Note: the PDK is modified. The flow below ran on ASAP7 with modified .lib files, in which the cells' delays, pin capacitances and power were randomly rescaled. The results are therefore not those of the original ASAP7. The other PDK files (.lef, .gds, wire RC) are unchanged.

--- src/rtl/msu_sd_arbiter.sv ---
// Round-robin share of the HPS SD sector-read channel between the
// MSU audio streamer (port 0) and the MSU data-track reader (port 1).
module msu_sd_arbiter #(
  parameter int LBA_W        = 21,
  parameter int SECTOR_WORDS = 256,
  parameter int TIMEOUT      = 65535
) (
  input  logic             clk,
  input  logic             reset,
  input  logic [1:0]       req,
  input  logic [LBA_W-1:0] lba0,
  input  logic [LBA_W-1:0] lba1,
  output logic [1:0]       grant,
  output logic [1:0]       buff_wr_out,
  output logic [1:0]       done,
  output logic [1:0]       err,
  output logic             busy,
  output logic [LBA_W-1:0] sd_lba,
  output logic             sd_rd,
  input  logic             sd_ack,
  input  logic             sd_buff_wr
);

  localparam int WC_W = $clog2(SECTOR_WORDS) + 1;
  localparam int TM_W = $clog2(TIMEOUT + 1);

  localparam logic [1:0] S_IDLE = 2'd0;
  localparam logic [1:0] S_WAIT = 2'd1;
  localparam logic [1:0] S_XFER = 2'd2;
  localparam logic [1:0] S_FIN  = 2'd3;

  logic [1:0]       r_state;
  logic [1:0]       r_grant;
  logic [1:0]       r_done;
  logic [1:0]       r_err;
  logic [LBA_W-1:0] r_lba;
  logic             r_rd;
  logic             r_last;
  logic [WC_W-1:0]  r_word;
  logic [TM_W-1:0]  r_tmo;

  logic [1:0] w_req;
  logic       w_win;
  logic       w_gate;
  logic       w_full;

  // A requester whose done/err is showing this cycle has not yet had a
  // chance to drop its level request, so it is kept out of arbitration.
  assign w_req  = req & ~(r_done | r_err);
  assign w_win  = (w_req == 2'b11) ? ~r_last : w_req[1];
  assign w_gate = (r_state == S_XFER) & sd_ack & sd_buff_wr;
  assign w_full = (r_word == WC_W'(SECTOR_WORDS));

  assign grant       = r_grant;
  assign buff_wr_out = r_grant & {2{w_gate}};
  assign done        = r_done;
  assign err         = r_err;
  assign busy        = (r_state != S_IDLE);
  assign sd_lba      = r_lba;
  assign sd_rd       = r_rd;

  always_ff @(posedge clk) begin
    if (reset) begin
      r_state <= S_IDLE;
      r_grant <= '0;
      r_done  <= '0;
      r_err   <= '0;
      r_lba   <= '0;
      r_rd    <= 1'b0;
      r_last  <= 1'b1;
      r_word  <= '0;
      r_tmo   <= '0;
    end else begin
      r_done <= '0;
      r_err  <= '0;
      case (r_state)
        S_IDLE: begin
          if (|w_req) begin
            r_grant <= w_win ? 2'b10 : 2'b01;
            r_lba   <= w_win ? lba1 : lba0;
            r_rd    <= 1'b1;
            r_last  <= w_win;
            r_tmo   <= '0;
            r_state <= S_WAIT;
          end
        end
        S_WAIT: begin
          if (sd_ack) begin
            r_rd    <= 1'b0;
            r_word  <= '0;
            r_state <= S_XFER;
          end else if (r_tmo == TM_W'(TIMEOUT)) begin
            r_rd    <= 1'b0;
            r_err   <= r_grant;
            r_grant <= '0;
            r_state <= S_IDLE;
          end else begin
            r_tmo <= r_tmo + 1'b1;
          end
        end
        S_XFER: begin
          if (w_gate && !w_full)
            r_word <= r_word + 1'b1;
          if (!sd_ack)
            r_state <= S_FIN;
        end
        S_FIN: begin
          if (w_full)
            r_done <= r_grant;
          else
            r_err  <= r_grant;
          r_grant <= '0;
          r_state <= S_IDLE;
        end
        default: r_state <= S_IDLE;
      endcase
    end
  end

endmodule

--- config.mk ---
export PLATFORM = asap7
export DESIGN_NAME = msu_sd_arbiter
export DESIGN_NICKNAME = d
export VERILOG_FILES = /design/src/rtl/msu_sd_arbiter.sv
export SDC_FILE = /design/constraint.sdc
export NUM_CORES = 1
export LEC_CHECK = 0
export BUFFER_PORTS_ARGS = -buffer_cell BUFx4_ASAP7_75t_R
export CORE_AREA = 1.5 1.5 15.8 12.4
export CORNER = TC
export CTS_BUF_LIST = BUFx2_ASAP7_75t_R
export DETAILED_ROUTE_END_ITERATION = 10
export DIE_AREA = 0 0 17.3 13.9
export PLACE_DENSITY = 0.49
export RECOVER_POWER = 100
export SYNTH_ARGS = -nofsm -noshare
export SYNTH_HDL_FRONTEND = slang
export SYNTH_SLANG_ARGS = --single-unit
export TC_NLDM_LIB_FILES = /design/modified/asap7sc7p5t_AO_RVT_TT_nldm_211120.lib /design/modified/asap7sc7p5t_INVBUF_RVT_TT_nldm_220122.lib /design/modified/asap7sc7p5t_OA_RVT_TT_nldm_211120.lib /design/modified/asap7sc7p5t_SIMPLE_RVT_TT_nldm_211120.lib /design/modified/asap7sc7p5t_SEQ_RVT_TT_nldm_220123.lib
export TNS_END_PERCENT = 1
--- constraint.sdc ---
# times in ps, capacitances in fF
create_clock -name clk -period 240 [get_ports clk]
set_input_delay 48 -clock clk [delete_from_list [all_inputs] [get_ports clk]]
set_output_delay 48 -clock clk [all_outputs]
set_load 0.5 [all_outputs]
--- asap7_excerpts/config.mk ---
# Some lines of asap7/config.mk
# A value set with ?= is a default, which the design's own settings replace.
export DONT_USE_CELLS          = *x1p*_ASAP7* *xp*_ASAP7*
export DONT_USE_CELLS          += SDF* ICG*
export MIN_ROUTING_LAYER       ?= M2
export MIN_CLK_ROUTING_LAYER   ?= M4
export MAX_ROUTING_LAYER       ?= M7
--- asap7_excerpts/tech.lef ---
# Some lines of asap7/lef/asap7_tech_1x_201209.lef
LAYER M1
  TYPE ROUTING ;
  DIRECTION VERTICAL ;
  PITCH 0.036 ;
  WIDTH 0.018 ;
END M1
LAYER M2
  TYPE ROUTING ;
  DIRECTION HORIZONTAL ;
  WIDTH 0.018 ;
  PITCH 0.045 0.036 ;
END M2
LAYER M3
  TYPE ROUTING ;
  DIRECTION VERTICAL ;
  PITCH 0.036 ;
  WIDTH 0.018 ;
END M3
LAYER M4
  TYPE ROUTING ;
  DIRECTION HORIZONTAL ;
  PITCH 0.048 ;
  WIDTH 0.024 ;
END M4
LAYER M5
  TYPE ROUTING ;
  DIRECTION VERTICAL ;
  PITCH 0.048 ;
  WIDTH 0.024 ;
END M5
LAYER M6
  TYPE ROUTING ;
  DIRECTION HORIZONTAL ;
  PITCH 0.064 ;
  WIDTH 0.032 ;
END M6
LAYER M7
  TYPE ROUTING ;
  DIRECTION VERTICAL ;
  PITCH 0.064 ;
  WIDTH 0.032 ;
  TYPE ROUTING ;
  DIRECTION VERTICAL ;
END M7
# Some lines of asap7/lef/asap7sc7p5t_28_R_1x_220121a.lef
SITE asap7sc7p5t
  CLASS CORE ;
  SIZE 0.054 BY 0.270 ;
END asap7sc7p5t
--- asap7_excerpts/setRC.tcl ---
# Some lines of asap7/setRC.tcl
# kohm/um and fF/um, for estimates until the routed wires are extracted.
set_layer_rc -layer M2 -resistance 4.62311E-02 -capacitance 1.84542E-01
set_layer_rc -layer M3 -resistance 3.63251E-02 -capacitance 1.53955E-01
set_layer_rc -layer M4 -resistance 2.03083E-02 -capacitance 1.89434E-01
set_layer_rc -layer M5 -resistance 1.93005E-02 -capacitance 1.71593E-01
set_layer_rc -layer M6 -resistance 1.18619E-02 -capacitance 1.76146E-01
set_layer_rc -layer M7 -resistance 1.25311E-02 -capacitance 1.47030E-01
set_wire_rc -signal -resistance 3.23151E-02 -capacitance 1.73323E-01
set_wire_rc -clock -resistance 5.13971E-02 -capacitance 1.44549E-01
--- asap7_excerpts/modified/cells.lib ---
/* modified .lib: these are not the original PDK's values */
/* An excerpt, not the whole library; the values are the modified ones that the flow read. Cells:
   for some kinds of gate, the type with the most instances after synthesis. Some cells of the worst
   setup path after layout are included. Delay tables are given for some arcs of that path, cut to
   the rows and columns near its slews and loads. Of an arc's conditions, only those that set its
   delay on the path are kept. Further tables are examples, with their first few index points only.
   Units and nominal conditions, the same in each file, are given once. Everything else is left out.
   */
/* /design/modified/asap7sc7p5t_AO_RVT_TT_nldm_211120.lib (modified) */
library (asap7sc7p5t_AO_RVT_TT_nldm_211120) {
  delay_model : table_lookup;
  capacitive_load_unit (1,ff);
  leakage_power_unit : "1pW";
  time_unit : "1ps";
  voltage_unit : "1V";
  nom_voltage : 0.7;
  lu_table_template (delay_template_7x7_x1) {
    variable_1 : input_net_transition;
    variable_2 : total_output_net_capacitance;
  }
  power_lut_template (power_template_7x7_x1) {
    variable_1 : input_transition_time;
    variable_2 : total_output_net_capacitance;
  }
  cell (AO21x1_ASAP7_75t_R) {
    area : 0.08748;
    pin (Y) {
      direction : output;
      function : "(A1 * A2) + (B)";
      timing () {
        related_pin : "B";
        timing_sense : positive_unate;
        timing_type : combinational;
        when : "(!A1 * A2)";
        cell_rise (delay_template_7x7_x1) {
          index_1 ("10, 20");
          index_2 ("0.72, 1.44, 2.88");
          values ( \
            "13.1874, 15.8145, 20.789", \
            "15.7105, 18.3456, 23.3302" \
          );
        }
      }
    }
    pin (A1) {
      direction : input;
      capacitance : 0.67279;
      rise_capacitance : 0.67279;
      fall_capacitance : 0.66245;
    }
    pin (A2) {
      direction : input;
      capacitance : 0.689724;
      rise_capacitance : 0.689724;
      fall_capacitance : 0.689228;
    }
    pin (B) {
      direction : input;
      capacitance : 0.690592;
      rise_capacitance : 0.683057;
      fall_capacitance : 0.690592;
    }
  }
  cell (AOI211x1_ASAP7_75t_R) {
    area : 0.17496;
    leakage_power () {
      value : 161.764;
    }
    pin (Y) {
      direction : output;
      function : "(!A1 * !B * !C) + (!A2 * !B * !C)";
      internal_power () {
        related_pin : "C";
        when : "(!A1 * !A2 * !B)";
        rise_power (power_template_7x7_x1) {
          index_1 ("5, 10, 20");
          index_2 ("0.72, 1.44");
          values ( \
            "0.131118, 0.132839", \
            "0.127911, 0.129571", \
            "0.125257, 0.127048" \
          );
        }
      }
    }
    pin (A1) {
      direction : input;
      capacitance : 0.993836;
      rise_capacitance : 0.984167;
      fall_capacitance : 0.993836;
    }
    pin (A2) {
      direction : input;
      capacitance : 1.09512;
      rise_capacitance : 1.07602;
      fall_capacitance : 1.09512;
    }
    pin (B) {
      direction : input;
      capacitance : 1.06561;
      rise_capacitance : 1.04903;
      fall_capacitance : 1.06561;
    }
    pin (C) {
      direction : input;
      capacitance : 1.16667;
      rise_capacitance : 1.16667;
      fall_capacitance : 1.16585;
    }
  }
}
/* /design/modified/asap7sc7p5t_INVBUF_RVT_TT_nldm_220122.lib (modified) */
library (asap7sc7p5t_INVBUF_RVT_TT_nldm_211120) {
  lu_table_template (delay_template_7x7_x1) {
    variable_1 : input_net_transition;
    variable_2 : total_output_net_capacitance;
  }
  power_lut_template (power_template_7x7_x1) {
    variable_1 : input_transition_time;
    variable_2 : total_output_net_capacitance;
  }
  cell (BUFx2_ASAP7_75t_R) {
    area : 0.0729;
    leakage_power () {
      value : 244.203;
    }
    pin (Y) {
      direction : output;
      function : "A";
    }
    pin (A) {
      direction : input;
      capacitance : 0.512908;
      rise_capacitance : 0.512908;
      fall_capacitance : 0.512861;
    }
  }
  cell (BUFx3_ASAP7_75t_R) {
    area : 0.08748;
    pin (Y) {
      direction : output;
      function : "A";
      timing () {
        related_pin : "A";
        timing_sense : positive_unate;
        timing_type : combinational;
        cell_fall (delay_template_7x7_x1) {
          index_1 ("20, 40, 80");
          index_2 ("1.44, 2.88, 5.76");
          values ( \
            "19.6, 21.5704, 24.8958", \
            "25.1235, 27.1963, 30.6319", \
            "32.7538, 34.9838, 38.6199" \
          );
        }
      }
    }
    pin (A) {
      direction : input;
      capacitance : 0.604406;
      rise_capacitance : 0.604406;
      fall_capacitance : 0.604383;
    }
  }
  cell (INVx1_ASAP7_75t_R) {
    area : 0.04374;
    leakage_power () {
      value : 92.5974;
    }
    pin (Y) {
      direction : output;
      function : "!A";
      timing () {
        related_pin : "A";
        timing_sense : negative_unate;
        timing_type : combinational;
        cell_rise (delay_template_7x7_x1) {
          index_1 ("5, 10, 20");
          index_2 ("0.72, 1.44, 2.88");
          values ( \
            "4.55872, 6.49523, 10.2798", \
            "5.74158, 7.66649, 11.4265", \
            "7.65151, 10.0773, 13.9686" \
          );
        }
      }
      internal_power () {
        related_pin : "A";
        rise_power (power_template_7x7_x1) {
          index_1 ("5, 10, 20");
          index_2 ("0.72, 1.44");
          values ( \
            "0.0753771, 0.0773493", \
            "0.0720669, 0.0739276", \
            "0.0709063, 0.0720824" \
          );
        }
      }
    }
    pin (A) {
      direction : input;
      capacitance : 0.551736;
      rise_capacitance : 0.551736;
      fall_capacitance : 0.551486;
    }
  }
}
/* /design/modified/asap7sc7p5t_OA_RVT_TT_nldm_211120.lib (modified) */
library (asap7sc7p5t_OA_RVT_TT_nldm_211120) {
  lu_table_template (delay_template_7x7_x1) {
    variable_1 : input_net_transition;
    variable_2 : total_output_net_capacitance;
  }
  cell (OA211x2_ASAP7_75t_R) {
    area : 0.11664;
    leakage_power () {
      value : 320.061;
    }
    pin (Y) {
      direction : output;
      function : "(A1 * B * C) + (A2 * B * C)";
      timing () {
        related_pin : "A1";
        timing_sense : positive_unate;
        timing_type : combinational;
        cell_rise (delay_template_7x7_x1) {
          index_1 ("5, 10");
          index_2 ("1.44, 2.88");
          values ( \
            "22.9233, 26.5714", \
            "24.1511, 27.8038" \
          );
        }
      }
    }
    pin (A1) {
      direction : input;
      capacitance : 0.439283;
      rise_capacitance : 0.434811;
      fall_capacitance : 0.439283;
    }
    pin (A2) {
      direction : input;
      capacitance : 0.465217;
      rise_capacitance : 0.464986;
      fall_capacitance : 0.465217;
    }
    pin (B) {
      direction : input;
      capacitance : 0.354431;
      rise_capacitance : 0.354431;
      fall_capacitance : 0.348794;
    }
    pin (C) {
      direction : input;
      capacitance : 0.364009;
      rise_capacitance : 0.364009;
      fall_capacitance : 0.35627;
    }
  }
}
/* /design/modified/asap7sc7p5t_SIMPLE_RVT_TT_nldm_211120.lib (modified) */
library (asap7sc7p5t_SIMPLE_RVT_TT_nldm_211120) {
  lu_table_template (delay_template_7x7_x1) {
    variable_1 : input_net_transition;
    variable_2 : total_output_net_capacitance;
  }
  cell (AND3x1_ASAP7_75t_R) {
    area : 0.08748;
    leakage_power () {
      value : 216.634;
    }
    pin (Y) {
      direction : output;
      function : "(A * B * C)";
      timing () {
        related_pin : "A";
        timing_sense : positive_unate;
        timing_type : combinational;
        cell_rise (delay_template_7x7_x1) {
          index_1 ("5, 10, 20");
          index_2 ("0.72, 1.44");
          values ( \
            "16.8655, 19.7779", \
            "17.8632, 20.8121", \
            "20.0701, 22.9342" \
          );
        }
      }
    }
    pin (A) {
      direction : input;
      capacitance : 0.796169;
      rise_capacitance : 0.795288;
      fall_capacitance : 0.796169;
    }
    pin (B) {
      direction : input;
      capacitance : 0.74657;
      rise_capacitance : 0.74657;
      fall_capacitance : 0.730486;
    }
    pin (C) {
      direction : input;
      capacitance : 0.745591;
      rise_capacitance : 0.745591;
      fall_capacitance : 0.728024;
    }
  }
  cell (NAND2x1_ASAP7_75t_R) {
    area : 0.08748;
    leakage_power () {
      value : 140.503;
    }
    pin (Y) {
      direction : output;
      function : "(!A) + (!B)";
      timing () {
        related_pin : "A";
        timing_sense : negative_unate;
        timing_type : combinational;
        cell_rise (delay_template_7x7_x1) {
          index_1 ("5, 10");
          index_2 ("0.72, 1.44, 2.88");
          values ( \
            "7.78283, 10.006, 14.3421", \
            "9.06937, 11.3655, 15.6871" \
          );
        }
      }
    }
    pin (A) {
      direction : input;
      capacitance : 0.990183;
      rise_capacitance : 0.990183;
      fall_capacitance : 0.953971;
    }
    pin (B) {
      direction : input;
      capacitance : 0.990331;
      rise_capacitance : 0.988843;
      fall_capacitance : 0.990331;
    }
  }
  cell (NOR2x1_ASAP7_75t_R) {
    area : 0.08748;
    leakage_power () {
      value : 130.48;
    }
    pin (Y) {
      direction : output;
      function : "(!A * !B)";
      timing () {
        related_pin : "A";
        timing_sense : negative_unate;
        timing_type : combinational;
        cell_rise (delay_template_7x7_x1) {
          index_1 ("5, 10, 20");
          index_2 ("0.72, 1.44");
          values ( \
            "7.88173, 10.2644", \
            "9.15863, 11.5601", \
            "11.186, 13.8582" \
          );
        }
      }
    }
    pin (A) {
      direction : input;
      capacitance : 1.08147;
      rise_capacitance : 1.04084;
      fall_capacitance : 1.08147;
    }
    pin (B) {
      direction : input;
      capacitance : 1.09855;
      rise_capacitance : 1.09855;
      fall_capacitance : 1.09589;
    }
  }
  cell (OR3x1_ASAP7_75t_R) {
    area : 0.08748;
    leakage_power () {
      value : 124.471;
    }
    pin (Y) {
      direction : output;
      function : "(A) + (B) + (C)";
    }
    pin (A) {
      direction : input;
      capacitance : 0.591509;
      rise_capacitance : 0.591509;
      fall_capacitance : 0.589412;
    }
    pin (B) {
      direction : input;
      capacitance : 0.553062;
      rise_capacitance : 0.541743;
      fall_capacitance : 0.553062;
    }
    pin (C) {
      direction : input;
      capacitance : 0.553348;
      rise_capacitance : 0.540973;
      fall_capacitance : 0.553348;
    }
  }
  cell (OR3x2_ASAP7_75t_R) {
    area : 0.10206;
    pin (Y) {
      direction : output;
      function : "(A) + (B) + (C)";
      timing () {
        related_pin : "C";
        timing_sense : positive_unate;
        timing_type : combinational;
        cell_fall (delay_template_7x7_x1) {
          index_1 ("20, 40");
          index_2 ("1.44, 2.88, 5.76, 11.52");
          values ( \
            "40.4832, 44.8896, 51.9166, 63.6393", \
            "44.6062, 49.0033, 56.0136, 67.6742" \
          );
        }
      }
    }
    pin (A) {
      direction : input;
      capacitance : 0.59146;
      rise_capacitance : 0.59146;
      fall_capacitance : 0.590717;
    }
    pin (B) {
      direction : input;
      capacitance : 0.551112;
      rise_capacitance : 0.539741;
      fall_capacitance : 0.551112;
    }
    pin (C) {
      direction : input;
      capacitance : 0.58047;
      rise_capacitance : 0.568895;
      fall_capacitance : 0.58047;
    }
  }
  cell (OR4x1_ASAP7_75t_R) {
    area : 0.10206;
    pin (Y) {
      direction : output;
      function : "(A) + (B) + (C) + (D)";
      timing () {
        related_pin : "D";
        timing_sense : positive_unate;
        timing_type : combinational;
        cell_fall (delay_template_7x7_x1) {
          index_1 ("5, 10, 20");
          index_2 ("1.44, 2.88");
          values ( \
            "43.1895, 50.1843", \
            "44.2474, 51.2411", \
            "46.2458, 53.2388" \
          );
        }
      }
    }
    pin (A) {
      direction : input;
      capacitance : 0.596175;
      rise_capacitance : 0.596175;
      fall_capacitance : 0.592498;
    }
    pin (B) {
      direction : input;
      capacitance : 0.551855;
      rise_capacitance : 0.541074;
      fall_capacitance : 0.551855;
    }
    pin (C) {
      direction : input;
      capacitance : 0.547777;
      rise_capacitance : 0.537029;
      fall_capacitance : 0.547777;
    }
    pin (D) {
      direction : input;
      capacitance : 0.567232;
      rise_capacitance : 0.554792;
      fall_capacitance : 0.567232;
    }
  }
  cell (OR4x2_ASAP7_75t_R) {
    area : 0.11664;
    pin (Y) {
      direction : output;
      function : "(A) + (B) + (C) + (D)";
      timing () {
        related_pin : "B";
        timing_sense : positive_unate;
        timing_type : combinational;
        cell_fall (delay_template_7x7_x1) {
          index_1 ("5, 10, 20");
          index_2 ("1.44, 2.88");
          values ( \
            "45.695, 50.6928", \
            "46.8285, 51.8201", \
            "49.1014, 54.0933" \
          );
        }
      }
    }
    pin (A) {
      direction : input;
      capacitance : 0.594252;
      rise_capacitance : 0.594252;
      fall_capacitance : 0.593237;
    }
    pin (B) {
      direction : input;
      capacitance : 0.551577;
      rise_capacitance : 0.539858;
      fall_capacitance : 0.551577;
    }
    pin (C) {
      direction : input;
      capacitance : 0.548324;
      rise_capacitance : 0.536945;
      fall_capacitance : 0.548324;
    }
    pin (D) {
      direction : input;
      capacitance : 0.565738;
      rise_capacitance : 0.553435;
      fall_capacitance : 0.565738;
    }
  }
  cell (XNOR2x2_ASAP7_75t_R) {
    area : 0.16038;
    leakage_power () {
      value : 290.941;
    }
    pin (Y) {
      direction : output;
      function : "(A * B) + (!A * !B)";
      timing () {
        related_pin : "A";
        timing_sense : positive_unate;
        timing_type : combinational;
        when : "B";
        cell_rise (delay_template_7x7_x1) {
          index_1 ("5, 10");
          index_2 ("1.44, 2.88, 5.76");
          values ( \
            "18.769, 21.9366, 27.3763", \
            "19.7586, 22.9258, 28.3665" \
          );
        }
      }
    }
    pin (A) {
      direction : input;
      capacitance : 0.962928;
      rise_capacitance : 0.958709;
      fall_capacitance : 0.962928;
    }
    pin (B) {
      direction : input;
      capacitance : 0.930945;
      rise_capacitance : 0.930945;
      fall_capacitance : 0.827412;
    }
  }
}
/* /design/modified/asap7sc7p5t_SEQ_RVT_TT_nldm_220123.lib (modified) */
library (asap7sc7p5t_SEQ_RVT_TT_nldm_220123) {
  lu_table_template (delay_template_7x7) {
    variable_1 : input_net_transition;
    variable_2 : total_output_net_capacitance;
  }
  power_lut_template (passive_power_template_7x1) {
    variable_1 : input_transition_time;
  }
  cell (DFFHQNx1_ASAP7_75t_R) {
    area : 0.2916;
    leakage_power () {
      value : 330.821;
    }
    pin (QN) {
      direction : output;
      function : "IQN";
      timing () {
        related_pin : "CLK";
        timing_sense : non_unate;
        timing_type : rising_edge;
        cell_fall (delay_template_7x7) {
          index_1 ("40, 80, 160");
          index_2 ("0.72, 1.44");
          values ( \
            "42.5937, 46.5644", \
            "48.4517, 52.4441", \
            "56.4078, 60.3739" \
          );
        }
      }
    }
    pin (CLK) {
      direction : input;
      capacitance : 0.598167;
      rise_capacitance : 0.597828;
      fall_capacitance : 0.598167;
      internal_power () {
        when : "(!D * !QN)";
        fall_power (passive_power_template_7x1) {
          index_1 ("5, 10, 20");
          values ( \
            "0.550884, 0.547589, 0.541926" \
          );
        }
      }
    }
    pin (D) {
      direction : input;
      capacitance : 0.704116;
      rise_capacitance : 0.704116;
      fall_capacitance : 0.70019;
    }
    ff (IQN,IQNN) {
      clocked_on : "CLK";
      next_state : "!D";
    }
  }
}
Results with the modified .lib:
# Cells and area after synthesis, for the excerpt's cell types
# synth_cells_by_type
cell_type	n	total_area_um2
INVx1	71	3.106
DFFHQNx1	56	16.330
NAND2x1	34	2.974
OA211x2	26	3.033
BUFx2	23	1.677
AOI211x1	21	3.674
OR3x1	15	1.312
AND3x1	13	1.137
AO21x1	12	1.050
NOR2x1	11	0.962
OR4x1	8	0.816
OR4x2	4	0.467
XNOR2x2	1	0.160
OR3x2	1	0.102
types not in the excerpt (19)	69	8.063
total	365	44.863

# Slew, load and delay along the final worst setup path
# With extracted wires. A load is pins plus wire; the timer also models wire resistance, so a delay can differ from the table's value at that load.
# layout_launch
kind	flip-flop to flip-flop
launch_clk_at_ps	58.5
# layout_arcs
cell_type	arc	edges	input_wire_delay_ps	input_transition_ps	fanout	load_fF	arc_delay_ps
DFFHQNx1	CLK to QN	rise to fall	0.0	56.4	2	1.27	48.0
OR4x1	D to Y	fall to fall	0.1	17.8	3	2.67	51.6
OR3x2	C to Y	fall to fall	0.3	29.8	5	4.34	50.1
BUFx3	A to Y	fall to fall	0.9	27.6	2	1.27	21.4
OR4x2	B to Y	fall to fall	0.1	7.2	1	1.40	46.0
AOI21x1	A1 to Y	fall to rise	0.1	17.9	1	0.73	10.8
AO21x1	B to Y	rise to rise	0.1	19.3	1	0.77	15.7
# layout_path_end
t_arrival_ps	303.8
required_time_ps	290.7
setup_slack_ps	-13.1

Results with the modified .lib:
==> results.sh <==
export IMPL_syn_area_per_cell_sq_um=0.1229
export IMPL_initial_utilization_pct=29.89
export IMPL_clkLatencyLatePin_ps=60
export IMPL_area_delta_synth_final_pct=30.13
export IMPL_cp_max_fo=5
export IMPL_synth_fp_nets=413
export IMPL_die_w_um=17.30
export IMPL_synth_area_sq_um=44.86
export IMPL_first_global_vias=3349
export IMPL_wl_per_cell_um=1.896
export IMPL_path_clk_slew_ps=60
export IMPL_finalPower_mw=0.5757
export IMPL_die_h_um=13.90
export IMPL_irDropWorstVdd_mv=3.445
export IMPL_min_period_over_period_pct=105.4
export IMPL_final_cell_mix="76 x BUFx4, 71 x INVx1, 55 x DFFHQNx1"
export IMPL_synth_seq_cells=56
export IMPL_dp_slack_ps=-13.60
export IMPL_first_pass_iters=3
export IMPL_drv_cap=0
export IMPL_fin_crit_ps=253.1
export IMPL_grt_max_degree=32
export IMPL_pwr_share_clk_pct=23.2
export IMPL_p_comb_share_pct=24.5
export IMPL_grt_pass1_wl_um=1630
export IMPL_critPathKind="flop to flop"
export IMPL_num_vias=3496
export IMPL_die_area_sq_um=240.5
export IMPL_holdCritPathClass="input port to flop"
export IMPL_p_per_area_mw_per_mm2=9861
export IMPL_synth_top_cell_by_area="DFFHQNx1"
export IMPL_ys_types=33
export IMPL_rsz0062_at_grt="yes"
export IMPL_ys_seq_area_share_pct=36.40
export IMPL_fin_ws_ps=-13.08
export IMPL_seqPwrFrac_pct=52.3
export IMPL_worstMarginPinSlew_ps=84.86
export IMPL_ios=79
export IMPL_drc_errors=0
export IMPL_core_sq_um=150.1
export IMPL_htree_levels=2
export IMPL_gp_congestion=0.5489
export IMPL_vias_per_cell=6.368
export IMPL_max_freq_mhz=3951
export IMPL_numCtsBuffers=5
export IMPL_numPortBuffers=78
export IMPL_layout_commonest_cell="BUFx4"
export IMPL_hpwl_um=803.4
export IMPL_grt_overflow_total=0
export IMPL_maxSlewHeadroom_pct=73.48
export IMPL_p_int_mw=0.3652
export IMPL_netlist_instances=365
export IMPL_drt_wl_total_um=1041
export IMPL_end_kind="flop"
export IMPL_n_antenna_cell=0
export IMPL_drt_iter0_markers=74
export IMPL_cp_required_ps=291
export IMPL_clockBufferDepth=2
export IMPL_violations="negative setup slack"
export IMPL_drive_above_1_share_pct=40.76
export IMPL_nets=518
export IMPL_rows=39
export IMPL_synth_area_leaders="DFFHQNx1 36%, AOI211x1 8.2%, INVx1 6.9%, OA211x2 6.8%, NAND2x1 6.6%"
export IMPL_finalClockSkew_ps=7.729
export IMPL_track_usage_pct=5.173
export IMPL_p_leak_nw=90.84
export IMPL_clock_sinks=56
export IMPL_root_buffer="BUFx2"
export IMPL_yosysWarningCount=1
export IMPL_finalHoldViolations=0
export IMPL_ant_nets=0
export IMPL_cts_tree="done"
export IMPL_switchingPower_mw=0.2104
export IMPL_critPathLaunchType="flop"
export IMPL_p_sw_share_pct=36.54
export IMPL_slew_violations=0
export IMPL_finalSetupViolations=14
export IMPL_outcome="complete, but fails checks"
export IMPL_crit_arrival_ps=304
export IMPL_synth_top_cell_area_share_pct=36.40
[synthesized netlist by cell type]
| library cell | number |
|---|---|
| OR4x1 | 8 |
| NAND2x1 | 34 |
| AO21x1 | 12 |
| OAI21x1 | 12 |
| BUFx2 | 23 |
| AOI221x1 | 1 |
| XOR2x2 | 1 |
| AOI211x1 | 21 |
| AND3x1 | 13 |
| AOI21x1 | 8 |
| AO22x1 | 1 |
| OA21x2 | 7 |
| INVx1 | 71 |
| OA211x2 | 26 |
| OR2x2 | 7 |
| OR5x1 | 1 |
| OR3x1 | 15 |
| AOI22x1 | 2 |
| NAND3x1 | 3 |
| AND5x1 | 3 |
| OR4x2 | 4 |
| DFFHQNx1 | 56 |
| AND4x1 | 3 |
| AO221x1 | 4 |
| OR2x4 | 1 |
| AO21x2 | 1 |
| BUFx6f | 1 |
| NOR2x1 | 11 |
| NOR3x1 | 3 |
| AO33x2 | 1 |
| OR3x2 | 1 |
| XNOR2x2 | 1 |
| AND2x2 | 9 |
[cell families after synthesis]
family / after synthesis / synth area share [%]
buf+inv: 95 / 10.98
compound gates: 96 / 27.33
simple gates: 116 / 24.57
xor+xnor: 2 / 0.7150
flops: 56 / 36.40
[final timing paths]
kind / startpoint / end / slack (ps) / cells past startpoint
setup / recovery: r_tmo[4]$_SDFFE_PP0P_ / r_tmo[13]$_SDFFE_PP0P_ / -13 / 6
setup reg to reg: r_tmo[4]$_SDFFE_PP0P_ / r_tmo[13]$_SDFFE_PP0P_ / -13 / 6
hold / removal: lba0[18] / sd_lba[18]$_SDFFE_PP0P_ / 23 / 4
hold reg to reg: r_tmo[15]$_SDFFE_PP0P_ / r_tmo[15]$_SDFFE_PP0P_ / 42 / 1
[power by group through the flow]
stage	Clock, mW	Sequential (mW)	Combinational [mW]
final	0.134	0.301	0.141
after global routing	0.145	0.303	0.151
after detailed placement	0	0.314	0.141
after floorplan	0	0.312	0.0893
after CTS	0.137	0.301	0.144
after global placement	0	0.314	0.141
[registers in the layout, indices dropped and copies added (netlist names)]
signal and count:
sd_lba 21, r_last 1, grant 2, err 2
r_tmo 16, done 2, sd_rd 1, r_word 9
r_state 2
[area by class of cell]
type / instances / area [sq um]
clock buffer: 5 / 0.3645
tap: 78 / 2.274
timing repair buffer: 121 / 11.97
fill: 772 / 91.74
multi-input combinational: 215 / 23.78
sequential: 56 / 16.34
inverter: 71 / 3.106
clock inverter: 3 / 0.5395
[worst max-delay path: stages, from the launching register on]
cell,delay [ps]
DFFHQNx1,48
OR4x1,52
OR3x2,50
BUFx3,21
OR4x2,46
AOI21x1,11
AO21x1,16
[per-stage QoR]
stage          setup TNS [ps]  util (%)  cell area, sq um  hold slack, ps  cells
2_1_floorplan          -241.4         -             44.86           40.53    365
3_3_place_gp           -87.11     38.01             57.07           42.67    537
3_5_place_dp           -118.0     38.01             57.07           42.33    537
4_1_cts                -70.62     38.95             58.47           21.31    549
5_1_grt                -230.0     38.89             58.38           18.15    549
6_report               -73.30     38.89             58.38           22.93    549
[per-layer routing]
metal / GRT usage, % / routed length [um] / share of wire, % / up-vias
M7: 0 / 0 / 0 / -
M6: 0 / 0 / 0 / 0
M5: 1.955 / 54 / 5.2 / 0
M4: 1.631 / 63 / 6.1 / 52
M3: 8.856 / 439 / 42 / 158
M2: 13.00 / 484 / 46 / 1839
M1: - / - / - / 1447
[repair_timing]
action                     CTS  global route
gates resized for setup      7             4
gates cloned                 1             0
hold buffers                 0             0
setup buffers                4             0
setup endpoints to repair   24            21
pin swaps                   10             3
Note: power is estimated with default switching activity, not from simulation.
